===== src/rtl/spike_train_gen.sv =====
// spike_train_gen: rate-decodes one spike count per sample into a T_STEPS-long
// bit-serial spike train. Spikes are spread evenly over the window by an
// error accumulator, so a count of c yields exactly min(c, T_STEPS) spikes.
// Valid/ready handshake on both the count input and the spike output.

module spike_train_gen #(
   parameter int unsigned  COUNT_WIDTH = 4,
   parameter int unsigned  T_STEPS     = 4,
   localparam int unsigned STEP_W      = (T_STEPS > 1) ? $clog2(T_STEPS) : 1,
   localparam int unsigned ACC_W       = $clog2(2 * T_STEPS) + 1
) (
   input  logic                   clk,
   input  logic                   rst_n,
   input  logic [COUNT_WIDTH-1:0] cnt_in,
   input  logic                   cnt_valid,
   output logic                   cnt_ready,
   output logic                   spike_out,
   output logic                   spike_valid,
   input  logic                   spike_ready,
   output logic [STEP_W-1:0]      step_idx,
   output logic                   spike_last
);

   localparam logic [ACC_W-1:0] T_ACC = ACC_W'(T_STEPS);
   // With a single-step window every step is also the last one.
   localparam logic FIRST_IS_LAST = (T_STEPS == 32'd1);

   typedef enum logic [0:0] {StIdle, StEmit} state_e;

   state_e              state_q;
   logic [ACC_W-1:0]    cnt_q;
   logic [ACC_W-1:0]    acc_q;
   logic                spike_q;
   logic                valid_q;
   logic                last_q;
   logic [STEP_W-1:0]   step_q;

   logic [ACC_W-1:0]    sat_cnt;
   logic [ACC_W-1:0]    first_sum;
   logic [ACC_W-1:0]    first_acc;
   logic                first_spike;
   logic [ACC_W-1:0]    next_sum;
   logic [ACC_W-1:0]    next_acc;
   logic                next_spike;
   logic [STEP_W-1:0]   next_step;
   logic                next_last;
   logic                load_first;
   logic                advance;

   // Saturate the incoming count to the window length.
   always_comb begin
      sat_cnt = '0;
      if (32'(cnt_in) > T_STEPS) begin
         sat_cnt = T_ACC;
      end else begin
         sat_cnt = ACC_W'(cnt_in);
      end
   end

   // Step 0 of a new sample starts from a cleared accumulator; later steps
   // carry the residue of the previous step.
   always_comb begin
      first_sum   = sat_cnt;
      first_spike = (first_sum >= T_ACC);
      first_acc   = first_spike ? (first_sum - T_ACC) : first_sum;
      next_sum    = acc_q + cnt_q;
      next_spike  = (next_sum >= T_ACC);
      next_acc    = next_spike ? (next_sum - T_ACC) : next_sum;
      next_step   = step_q + STEP_W'(1);
      next_last   = (32'(next_step) == (T_STEPS - 1));
   end

   // A new count is taken when idle, or in the same cycle the final step of
   // the current sample is consumed, which keeps back-to-back samples gapless.
   assign cnt_ready  = (state_q == StIdle) || (valid_q && last_q && spike_ready);
   assign load_first = cnt_valid && cnt_ready;
   assign advance    = (state_q == StEmit) && spike_ready;

   // FSM and registered step outputs.
   always_ff @(posedge clk or negedge rst_n) begin
      if (!rst_n) begin
         state_q <= StIdle;
         cnt_q   <= '0;
         acc_q   <= '0;
         spike_q <= 1'b0;
         valid_q <= 1'b0;
         last_q  <= 1'b0;
         step_q  <= '0;
      end else if (load_first) begin
         state_q <= StEmit;
         cnt_q   <= sat_cnt;
         acc_q   <= first_acc;
         spike_q <= first_spike;
         valid_q <= 1'b1;
         last_q  <= FIRST_IS_LAST;
         step_q  <= '0;
      end else if (advance) begin
         if (last_q) begin
            // Window finished with no follow-on count: fall back to idle.
            state_q <= StIdle;
            acc_q   <= '0;
            spike_q <= 1'b0;
            valid_q <= 1'b0;
            last_q  <= 1'b0;
            step_q  <= '0;
         end else begin
            acc_q   <= next_acc;
            spike_q <= next_spike;
            last_q  <= next_last;
            step_q  <= next_step;
         end
      end
   end

   assign spike_out   = spike_q;
   assign spike_valid = valid_q;
   assign spike_last  = last_q;
   assign step_idx    = step_q;

endmodule

===== config.mk =====
export PLATFORM = ihp-sg13g2
export DESIGN_NAME = spike_train_gen
export DESIGN_NICKNAME = d
export VERILOG_FILES = /design/src/rtl/spike_train_gen.sv
export SDC_FILE = /design/constraint.sdc
export NUM_CORES = 1
export LEC_CHECK = 0
export BUFFER_PORTS_ARGS = -buffer_cell sg13g2_buf_2
export CORE_AREA = 35 35 98 101
export CTS_CLUSTER_DIAMETER = 150
export CTS_CLUSTER_SIZE = 7
export DETAILED_ROUTE_END_ITERATION = 6
export DIE_AREA = 0 0 133 136
export GPL_ROUTABILITY_DRIVEN = 0
export PLACE_DENSITY = 0.65
export SLEW_MARGIN = 40
export SYNTH_ARGS = -nofsm -noshare
export SYNTH_HDL_FRONTEND = slang
export SYNTH_SLANG_ARGS = --single-unit

===== constraint.sdc =====
create_clock -name clk -period 2.68 [get_ports clk]
set_input_delay 0.268 -clock clk [delete_from_list [all_inputs] [get_ports clk]]
set_output_delay 0.268 -clock clk [all_outputs]
set_load 0.01 [all_outputs]

===== ihp-sg13g2_excerpts/config.mk =====
# Some lines of ihp-sg13g2/config.mk
# A value set with ?= is a default, which the design's own settings replace.
export DONT_USE_CELLS += \
sg13g2_lgcp_1 \
sg13g2_sighold \
sg13g2_slgcp_1 \
sg13g2_dfrbp_2
export IO_PLACER_V ?= Metal2
export IO_PLACER_H ?= Metal3
export CORE_MARGIN ?= 17.5
export PLACE_DENSITY ?= 0.65
export MIN_ROUTING_LAYER    ?= Metal2
export MAX_ROUTING_LAYER    ?= Metal5

===== ihp-sg13g2_excerpts/tech.lef =====
# Some lines of ihp-sg13g2/lef/sg13g2_tech.lef
LAYER Metal2
  TYPE ROUTING ;
  DIRECTION VERTICAL ;
  PITCH 0.48 ;
  WIDTH 0.20 ;
END Metal2
LAYER Metal3
  TYPE ROUTING ;
  DIRECTION HORIZONTAL ;
  PITCH 0.42 ;
  WIDTH 0.20 ;
END Metal3
LAYER Metal4
  TYPE ROUTING ;
  DIRECTION VERTICAL ;
  PITCH 0.48 ;
  WIDTH 0.20 ;
END Metal4
LAYER Metal5
  TYPE ROUTING ;
  DIRECTION HORIZONTAL ;
  PITCH 0.42 ;
  WIDTH 0.20 ;
END Metal5
# Some lines of ihp-sg13g2/lef/sg13g2_stdcell.lef
SITE CoreSite
  CLASS CORE ;
  SIZE 0.48 BY 3.78 ;
END CoreSite

===== ihp-sg13g2_excerpts/setRC.tcl =====
# Some lines of ihp-sg13g2/setRC.tcl
# Resistance in kohm and capacitance in pF, per um of wire. Final timing uses extracted values instead.
set_layer_rc -layer Metal2 -resistance 2.53519E-03 -capacitance 1.69121E-04
set_layer_rc -layer Metal3 -resistance 1.54329E-03 -capacitance 1.82832E-04
set_layer_rc -layer Metal4 -resistance 6.31424E-04 -capacitance 1.66454E-04
set_layer_rc -layer Metal5 -resistance 6.84051E-04 -capacitance 8.57431E-05
set_wire_rc -signal -resistance 2.07259E-03 -capacitance 1.73072E-04
set_wire_rc -clock -resistance 2.48603E-03 -capacitance 1.44812E-04

===== ihp-sg13g2_excerpts/cells.lib =====
/* An excerpt, not the whole library; the values are those that the flow read. It holds, for a
   selection of cell families, the type with the most instances after synthesis (run 1). It also
   covers part of the worst setup path after synthesis (run 1). Some of that path's arcs have their
   delay table, in full. Where several tables fit an arc's edges, the slowest sets its delay; tables
   that set no delay on this path are left out. The other tables are samples, cut to their first
   index points. Everything else is left out. */
/* ihp-sg13g2/lib/sg13g2_stdcell_typ_1p20V_25C.lib */
library (sg13g2_stdcell_typ_1p20V_25C) {
  delay_model : table_lookup;
  capacitive_load_unit (1,pf);
  leakage_power_unit : "1pW";
  time_unit : "1ns";
  voltage_unit : "1V";
  input_threshold_pct_fall : 50;
  input_threshold_pct_rise : 50;
  nom_temperature : 25;
  nom_voltage : 1.2;
  output_threshold_pct_fall : 50;
  output_threshold_pct_rise : 50;
  slew_lower_threshold_pct_fall : 20;
  slew_lower_threshold_pct_rise : 20;
  slew_upper_threshold_pct_fall : 80;
  slew_upper_threshold_pct_rise : 80;
  operating_conditions (sg13g2_stdcell_typ_1p20V_25C) {
    process : 1;
    temperature : 25;
    voltage : 1.2;
  }
  power_lut_template (POWER_7x7ds1) {
    variable_1 : input_transition_time;
    variable_2 : total_output_net_capacitance;
  }
  lu_table_template (TIMING_DELAY_7x7ds1) {
    variable_1 : input_net_transition;
    variable_2 : total_output_net_capacitance;
  }
  power_lut_template (passive_POWER_7x1ds1) {
    variable_1 : input_transition_time;
  }
  cell (sg13g2_dfrbpq_1) {
    area : 48.9888;
    cell_leakage_power : 510.516;
    pin (Q) {
      direction : "output";
      function : "IQ";
    }
    pin (CLK) {
      direction : "input";
      capacitance : 0.00276968;
      internal_power () {
        rise_power (passive_POWER_7x1ds1) {
          index_1 ("0.0186, 0.0966");
          values ( \
            "0.0110468, 0.0106605" \
          );
        }
      }
    }
    pin (D) {
      direction : "input";
      capacitance : 0.00141962;
    }
    pin (RESET_B) {
      direction : "input";
      capacitance : 0.00508666;
    }
    ff (IQ,IQN) {
      clear : "RESET_B'";
      clocked_on : "CLK";
      next_state : "D";
    }
  }
  cell (sg13g2_mux2_1) {
    area : 18.144;
    pin (X) {
      direction : "output";
      function : "(!S*A0)+(S*A1)";
      timing () {
        related_pin : "S";
        timing_sense : negative_unate;
        timing_type : combinational;
        when : "(A0 * !A1)";
        cell_fall (TIMING_DELAY_7x7ds1) {
          index_1 ("0.0186, 0.0966, 0.174, 0.3294, 0.6408, 1.263, 2.5074");
          index_2 ("0.001, 0.0234, 0.039, 0.0648, 0.108, 0.18, 0.3");
          values ( \
            "0.138607, 0.204684, 0.240811, 0.299048, 0.395457, 0.555442, 0.821987", \
            "0.171992, 0.237997, 0.274246, 0.332492, 0.428918, 0.58914, 0.855724", \
            "0.193266, 0.259153, 0.295551, 0.353757, 0.450214, 0.610351, 0.876965", \
            "0.223782, 0.289763, 0.326061, 0.384371, 0.480781, 0.640974, 0.90745", \
            "0.268417, 0.334422, 0.370815, 0.429111, 0.525507, 0.685743, 0.952196", \
            "0.330238, 0.396961, 0.433315, 0.491585, 0.588106, 0.748273, 1.01484", \
            "0.412935, 0.481315, 0.517845, 0.576458, 0.672935, 0.833431, 1.0999" \
          );
        }
      }
    }
    pin (A0) {
      direction : "input";
      capacitance : 0.00278055;
    }
    pin (A1) {
      direction : "input";
      capacitance : 0.00288461;
    }
    pin (S) {
      direction : "input";
      capacitance : 0.00505031;
    }
  }
  cell (sg13g2_nand2_1) {
    area : 7.2576;
    cell_leakage_power : 81.2456;
    pin (Y) {
      direction : "output";
      function : "!(A*B)";
    }
    pin (A) {
      direction : "input";
      capacitance : 0.00288593;
    }
    pin (B) {
      direction : "input";
      capacitance : 0.00297812;
    }
  }
  cell (sg13g2_nor2_1) {
    area : 7.2576;
    cell_leakage_power : 82.9235;
    pin (Y) {
      direction : "output";
      function : "!(A+B)";
    }
    pin (A) {
      direction : "input";
      capacitance : 0.00304068;
    }
    pin (B) {
      direction : "input";
      capacitance : 0.00291906;
    }
  }
  cell (sg13g2_nor2_2) {
    area : 10.8864;
    pin (Y) {
      direction : "output";
      function : "!(A+B)";
      timing () {
        related_pin : "B";
        timing_sense : negative_unate;
        timing_type : combinational;
        cell_rise (TIMING_DELAY_7x7ds1) {
          index_1 ("0.0186, 0.0966, 0.174, 0.3294, 0.6408, 1.263, 2.5074");
          index_2 ("0.001, 0.0234, 0.039, 0.0648, 0.108, 0.18, 0.3");
          values ( \
            "0.0310609, 0.0993172, 0.144975, 0.219761, 0.344584, 0.552478, 0.899323", \
            "0.0515849, 0.133242, 0.179925, 0.255235, 0.380412, 0.588677, 0.935714", \
            "0.062146, 0.161613, 0.212425, 0.289809, 0.415365, 0.623506, 0.970105", \
            "0.0767924, 0.204997, 0.266687, 0.354271, 0.486423, 0.696637, 1.04305", \
            "0.0960221, 0.26652, 0.346924, 0.456857, 0.612191, 0.839146, 1.19266", \
            "0.121341, 0.34647, 0.454533, 0.599503, 0.797765, 1.07213, 1.46405", \
            "0.153764, 0.45101, 0.594452, 0.790402, 1.05603, 1.41106, 1.90204" \
          );
        }
      }
    }
    pin (A) {
      direction : "input";
      capacitance : 0.00580332;
    }
    pin (B) {
      direction : "input";
      capacitance : 0.00560432;
    }
  }
  cell (sg13g2_o21ai_1) {
    area : 9.072;
    cell_leakage_power : 126.64;
    pin (Y) {
      direction : "output";
      function : "!((A1+A2)*B1)";
      internal_power () {
        related_pin : "B1";
        rise_power (POWER_7x7ds1) {
          index_1 ("0.0186, 0.0966, 0.174");
          index_2 ("0.001, 0.0234, 0.039");
          values ( \
            "0.00172614, 0.00224959, 0.00224182", \
            "0.00156982, 0.00200902, 0.00204874", \
            "0.00172095, 0.00186158, 0.00200056" \
          );
        }
      }
    }
    pin (A1) {
      direction : "input";
      capacitance : 0.00337155;
    }
    pin (A2) {
      direction : "input";
      capacitance : 0.0033406;
    }
    pin (B1) {
      direction : "input";
      capacitance : 0.00320963;
    }
  }
}

### Use of the excerpt's cells after synthesis (run 1)

Cells by type:

| cell type | count | area (um^2) |
|---|---|---|
| nand2_1 | 13 | 94.3 |
| dfrbpq_1 | 12 | 587.9 |
| o21ai_1 | 12 | 108.9 |
| nor2_1 | 9 | 65.3 |
| mux2_1 | 5 | 90.7 |
| nor2_2 | 1 | 10.9 |
| types not in the excerpt (19) | 44 | 437.0 |
| all cells | 96 | 1,395.0 |

### Worst setup path after synthesis (run 1), arc by arc

OpenSTA, ideal clock, no wires.

| start of the path | value |
|---|---|
| path type | register -> register |
| launch clock arrival | 0.0000 ns |

Arc by arc:

| cell type | arc | edges | input transition (ns) | load (pF) | cell delay (ns) |
|---|---|---|---|---|---|
| dfrbpq_1 | CLK to Q | rise to rise | 0.0000 | 0.0122 | 0.1798 |
| a22oi_1 | A2 to Y | rise to fall | 0.0600 | 0.0078 | 0.0942 |
| nor2_2 | B to Y | fall to rise | 0.0763 | 0.0269 | 0.1347 |
| mux2_1 | S to X | rise to fall | 0.1316 | 0.0028 | 0.1870 |
| mux2_1 | A1 to X | fall to fall | 0.0357 | 0.0032 | 0.1112 |
| o21ai_1 | A2 to Y | fall to rise | 0.0361 | 0.0014 | 0.0680 |

| end of the path | value |
|---|---|
| data arrival time | 0.7749 ns |
| required time | 2.5533 ns |
| setup slack | 1.7784 ns |

==> out/qor.csv, run 1 <==
metric;value;unit
status;finished clean;
n_diodes;0;
CTS Buffer Depth;2;
# H-tree levels;1;
CTS Buf Count;3;
Worst Reg2Reg Path Length in Cells;6;
CTS tree;built;
CP Max Fanout;8;
delay-heaviest family, CP;compound AO/OA/AOI/OAI gates;
Synth area leader;dfrbpq_1;
Post-DP HPWL;2.11;mm
period utilisation layout;0.411;
remaining global-route overflow;0;
max-cap viol count;0;
initial antenna violation count;0;
r2r startpoint;spike_valid;
unrepaired setup endpoints after global routing;false;
post-route Metal2 wirelength;1.41;mm
cell with the most instances after synthesis;nand2_1;
Tapcells;0;
fmax;0.909;GHz
first-pass GRT wire length;4.23;mm
ratio of cells with drive above 1 in the final layout;0.188;
Post-CTS Hold Fix Bufs;0;
flops & latches, synth;12;
Syn Inst Count;96;
initial drt markers;36;
Total Wirelength;2.65;mm
Core Region;3800;sq um
Synth Cell Area;1400;sq um
Total GRT Usage;0.0208;
full die area;18100;sq um
vias in the first global route;703;
synth warn;1;
VDD IR-drop max;2.86;mV
total iterations of the first detailed-routing run;4;
Worst setup startpoint;spike_valid;
max layer used;Metal4;
Die Wd;133;microns
Multi-input gate area;740;sq um
Hold Path Class;in2reg;
Cell Pwr Density;459;nW/um^2
largest net degree at the start of global routing;9;
CP Class;reg2reg;
Final min period;1.10;ns
fin worst setup slack;1.58;ns
Worst-path clk slew;0.07;ns
Net Count, Synth;104;
Slowest-stage cell, CP;dfrbpq_1;
commonest cells in the netlist;nand2_1, dfrbpq_1, o21ai_1;
largest stage delay on the critical path;0.24;ns
Die Y-Extent;136;microns
Design Area, Final;1530;sq um
CTS resizes;0;
number of buffers added for setup after CTS;0;
number of placement rows;16;
port bufs;13;
Synth area leaders;dfrbpq_1, o21ai_1, nand2_1, mux2_1, a22oi_1;
Worst EP required;2.74;ns
clk_skew;0.000131;ns
IO Pins;14;
WL Metal4;48;microns
critical path endpoint category;flip-flop;
# setup viols final;0;
Min Hold Slack;0.265;ns
CP endpoint;acc_q[3];
Clk Latency, worst-skew pair;0.17;ns
setup TNS;0;ns
area share of the largest cell type after synthesis;0.421;
CP Data Arrival Time;1.16;ns
max-fanout violation count;0;
Area growth syn-to-layout;9.75;%
WP buf/inv;1;
layout filler cell count;247;
CP cell instances;buf_1 -> nand2b_1 -> o21ai_1 -> nor3_1 -> o21ai_1 -> nand2_1;
CP Depth;6;
post-synth cell types;25;
WL per Instance;23.7;microns
Metal3 WL post-DR;1.19;mm
Vias;684;
Slew headroom;0.834;
DRC;0;
sequential area share after synthesis;0.421;
Storage cell area;588;sq um
Final Hold Fails;0;
Root Driver;buf_2;
CP most frequent cell;o21ai_1;
predominant post-synthesis flop cell;dfrbpq_1;
DRT antenna net count;0;
FF-to-FF setup slack;1.58;ns
pre-CTS setup slack;1.57;ns
worst-margin pin slew;0.415;ns
Slew Viols, Final;0;
CP startpoint kind;flip-flop;
R2R Path End;acc_q[3];
Static Leak;147;nW
Post-layout nets;122;
vias per cell;6.11;
CTS Sinks;12;
placed instance area;1500;sq um
Syn Area/Cell;14.5;sq um
initial core utilization;0.367;
placed cells by master (no fill, tap or decap), drive strengths merged:
master	Yosys	layout
nand2	13	13
nand3	2	2
buf	2	18
nor2b	2	2
a21o	1	1
or4	1	1
o21ai	12	12
nand2b	6	6
nand4	2	2
a22oi	8	8
a21oi	2	2
nor2	10	10
or3	1	1
and2	1	1
inv	8	8
mux2	5	5
xnor2	2	2
nand3b	1	1
nor3	5	5
dfrbpq	12	12
routing by layer:
layer   track usage  vias up
Metal1            -      375
Metal2       0.0484      298
Metal3       0.0362       11
Metal4            0        0
Metal5            0        -
registers in the layout, indices dropped and copies added, names as in the netlist:
name	flops
acc_q	4
cnt_q	3
step_idx	2
spike_last	1
spike_out	1
spike_valid	1
worst min-delay path by stage:
| stage | cells past startpoint | startpoint | to |
|---|---|---|---|
| 2_1_floorplan | 2 | acc_q[0] | acc_q[0] |
| 3_3_place_gp | 2 | spike_out | spike_out |
| 3_5_place_dp | 2 | spike_out | spike_out |
| 4_1_cts | 3 | cnt_in[0] | cnt_q[0] |
| 5_1_grt | 3 | cnt_in[0] | cnt_q[0] |
| 6_report | 3 | cnt_in[0] | cnt_q[0] |
kinds of logic (layout without fill, tap and decap cells):
| kind of cell | after synthesis | after routing | synth area share |
|---|---|---|---|
| buffers and inverters | 10 | 26 | 0.0481 |
| AOI/OAI and AO/OA | 23 | 23 | 0.166 |
| and+or+nand+nor | 44 | 44 | 0.278 |
| muxes | 5 | 5 | 0.0650 |
| xor gates and xnor gates | 2 | 2 | 0.0208 |
| DFF | 12 | 12 | 0.421 |
final cells by class:
cell class | count | area share
multi-input cells | 74 | 0.483
inverters | 8 | 0.0284
repair buffers | 15 | 0.0865
flip-flops and latches | 12 | 0.384
clock buffers | 3 | 0.0178
stage by stage:
| step | power, mW | utilization | std cells |
|---|---|---|---|
| after detailed placement | 0.651 | 0.396 | 109 |
| after global placement | 0.648 | 0.396 | 109 |
| after floorplan | 0.571 | - | 96 |
| after global routing | 0.747 | 0.403 | 112 |
| after CTS | 0.708 | 0.403 | 112 |
| final | 0.702 | 0.403 | 112 |
where the power goes:
group          internal (mW)  switching [mW]  total [mW]
Sequential             0.340          0.0607       0.401
Clock                 0.0225          0.0365      0.0591
Combinational          0.116           0.126       0.243
Total                  0.479           0.223       0.702
worst reg2reg max path, delay by kind of cell, from the launching register on:
kind                   cells  stage delay [ns]
AOI/OAI and AO/OA          2             0.30
buffers and inverters      1             0.17
DFF                        1             0.24
and+or+nand+nor            3             0.29
Power figures use the tool's default switching activity.
==> inputs of run 2 (changes only) <==
--- a/config.mk
+++ b/config.mk
@@ -12,7 +12,7 @@
 export DETAILED_ROUTE_END_ITERATION = 6
 export DIE_AREA = 0 0 133 136
 export GPL_ROUTABILITY_DRIVEN = 0
-export PLACE_DENSITY = 0.65
+export PLACE_DENSITY = 0.67
 export SLEW_MARGIN = 40
 export SYNTH_ARGS = -nofsm -noshare
 export SYNTH_HDL_FRONTEND = slang
==> constraint.sdc (replaced) <==
create_clock -name clk -period 0.96 [get_ports clk]
set_input_delay 0.096 -clock clk [delete_from_list [all_inputs] [get_ports clk]]
set_output_delay 0.096 -clock clk [all_outputs]
set_load 0.01 [all_outputs]
==> run 2 against run 1 <==
Against the previous run: flip-flop and latch count did not move; critical path type unchanged; power rose to 2.9 times the previous value; global-route usage rose by 0.089 points; die area did not move.
==> out/qor.csv, run 2 (synthesized netlist as in run 1, its figures left out) <==
metric;value;unit;change
status;finished clean;;unchanged
CTS Sinks;12;;unchanged
# setup viols final;0;;unchanged
layout filler cell count;255;;was 247
Storage cell area;595;sq um;was 588 sq um
Post-DP HPWL;2.27;mm;was 2.11 mm
Clk Latency, worst-skew pair;0.17;ns;about the same
Min Hold Slack;0.0916;ns;was 0.265 ns
# H-tree levels;1;;unchanged
CP most frequent cell;mux2_1;;was o21ai_1
max-fanout violation count;0;;unchanged
CTS Buf Count;3;;unchanged
unrepaired setup endpoints after global routing;true;;was false
total iterations of the first detailed-routing run;2;;was 4
Tapcells;0;;unchanged
full die area;18100;sq um;unchanged
delay-heaviest family, CP;multiplexers;;was compound AO/OA/AOI/OAI gates
Total GRT Usage;0.0217;;was 0.0208
initial antenna violation count;0;;unchanged
vias in the first global route;703;;unchanged
CP startpoint kind;flip-flop;;unchanged
remaining global-route overflow;0;;unchanged
Slew headroom;0.902;;was 0.834
clk_skew;0.00170;ns;was 0.000131 ns
critical path endpoint category;flip-flop;;unchanged
Core Region;3800;sq um;unchanged
IO Pins;14;;unchanged
Final Hold Fails;0;;unchanged
largest net degree at the start of global routing;9;;unchanged
total power;2.05;mW;was 0.702 mW
Total Wirelength;2.78;mm;was 2.65 mm
Worst EP required;1.00;ns;was 2.74 ns
WL per Instance;23.0;microns;was 23.7 microns
Root Driver;buf_2;;unchanged
period utilisation layout;0.974;;was 0.411
DRT antenna net count;0;;unchanged
Die Y-Extent;136;microns;unchanged
CP Data Arrival Time;0.98;ns;was 1.16 ns
WP buf/inv;0;;was 1
Slew Viols, Final;0;;unchanged
max reg flops;4;;unchanged
placed instance area;1560;sq um;was 1500 sq um
setup TNS;0;ns;unchanged
initial core utilization;0.367;;unchanged
Design Area, Final;1610;sq um;was 1530 sq um
Area growth syn-to-layout;15.7;%;was 9.75%
most frequent cells in the layout;buf_2, nand2_1, o21ai_1;;was buf_2, nand2_1, o21ai_1, dfrbpq_1, nor2_1
VDD IR-drop max;9.37;mV;was 2.86 mV
n_diodes;0;;unchanged
Post-layout nets;131;;was 122
fmax;1.07;GHz;was 0.909 GHz
Vias;698;;was 684
port bufs;13;;unchanged
Die Wd;133;microns;unchanged
Static Leak;142;nW;was 147 nW
worst-margin pin slew;0.245;ns;was 0.415 ns
CP Class;reg2reg;;unchanged
Worst-path clk slew;0.06;ns;was 0.07 ns
Final min period;0.935;ns;was 1.10 ns
max-cap viol count;0;;unchanged
initial drt markers;38;;was 36
Cell Pwr Density;1270;nW/um^2;was 459 nW/um^2
Hold Path Class;in2reg;;unchanged
CTS Buffer Depth;2;;unchanged
CP Max Fanout;5;;was 8
vias per cell;5.77;;was 6.11
CP cell instances;a22oi_1 -> nor2_2 -> mux2_1 -> mux2_1 -> o21ai_1;;was buf_1 -> nand2b_1 -> o21ai_1 -> nor3_1 -> o21ai_1 -> nand2_1
DRC;0;;unchanged
Slowest-stage cell, CP;dfrbpq_1;;unchanged
ratio of cells with drive above 1 in the final layout;0.248;;was 0.188
Most flops, register;acc_q;;unchanged
CTS tree;built;;unchanged
fin cells;121;;was 112
# placed instances;116;;was 109
largest stage delay on the critical path;0.20;ns;was 0.24 ns
first-pass GRT wire length;4.31;mm;was 4.23 mm
commonest non-fill, non-tap cell in the layout;buf_2;;unchanged
Multi-input gate area;746;sq um;was 740 sq um
number of placement rows;16;;unchanged
run 2: cell count changes in the layout (fill, tap and decap cells not counted), moves of 3 or more:
cell	change
buf_2	+3
buf_1	+6
dfrbpq_1	-4
dfrbpq_2	+4
run 2: routing by layer:
metal	GRT usage	routed length, microns	up-vias
Metal2	0.0484	1440	297
Metal3	0.0393	1300	10
Metal1	-	-	391
Metal4	0	43	0
Metal5	0	0	-
run 2: timing repair:
action | CTS | global route
endpoints found under the setup margin | 0 | 7
hold buffers | 0 | 0
gates resized for setup | 0 | 8
setup buffers | 0 | 2
run 2: area by class of cell:
| type | count | area share |
|---|---|---|
| Clock buffer | 3 | 0.0169 |
| Inverter | 8 | 0.0270 |
| Multi-Input combinational cell | 74 | 0.462 |
| Sequential cell | 12 | 0.369 |
| Timing Repair Buffer | 24 | 0.126 |
run 2: final timing paths:
kind                                 from     endpoint  slack (ns)  cells past startpoint
worst max-delay path             acc_q[0]     acc_q[2]        0.02                      5
worst min-delay path            cnt_in[0]     cnt_q[0]        0.09                      3
worst max register to register   acc_q[0]     acc_q[2]        0.02                      5
worst min register to register   acc_q[1]     acc_q[1]        0.31                      2
max in group asynchronous           rst_n     acc_q[2]        0.56                      2
min in group asynchronous           rst_n  spike_valid        0.16                      1
run 2: power breakdown:
group | total [mW] | internal [mW] | switching [mW]
registers | 1.09 | 0.961 | 0.129
logic | 0.794 | 0.372 | 0.422
clock network | 0.162 | 0.0626 | 0.0992
run 2: worst reg2reg max path, stage by stage (launching register included):
cell and delay, ns:
dfrbpq_1 0.20, a22oi_1 0.10, nor2_2 0.13, mux2_1 0.19, mux2_1 0.11, o21ai_1 0.08
run 2: stage by stage:
step | worst slack, ns | util
final | 0.0246 | 0.425
after global routing | -0.0364 | 0.425
after CTS | 0.00634 | 0.417
after detailed placement | 0.0193 | 0.409
after global placement | 0.0644 | 0.409
after floorplan | 0.0584 | -
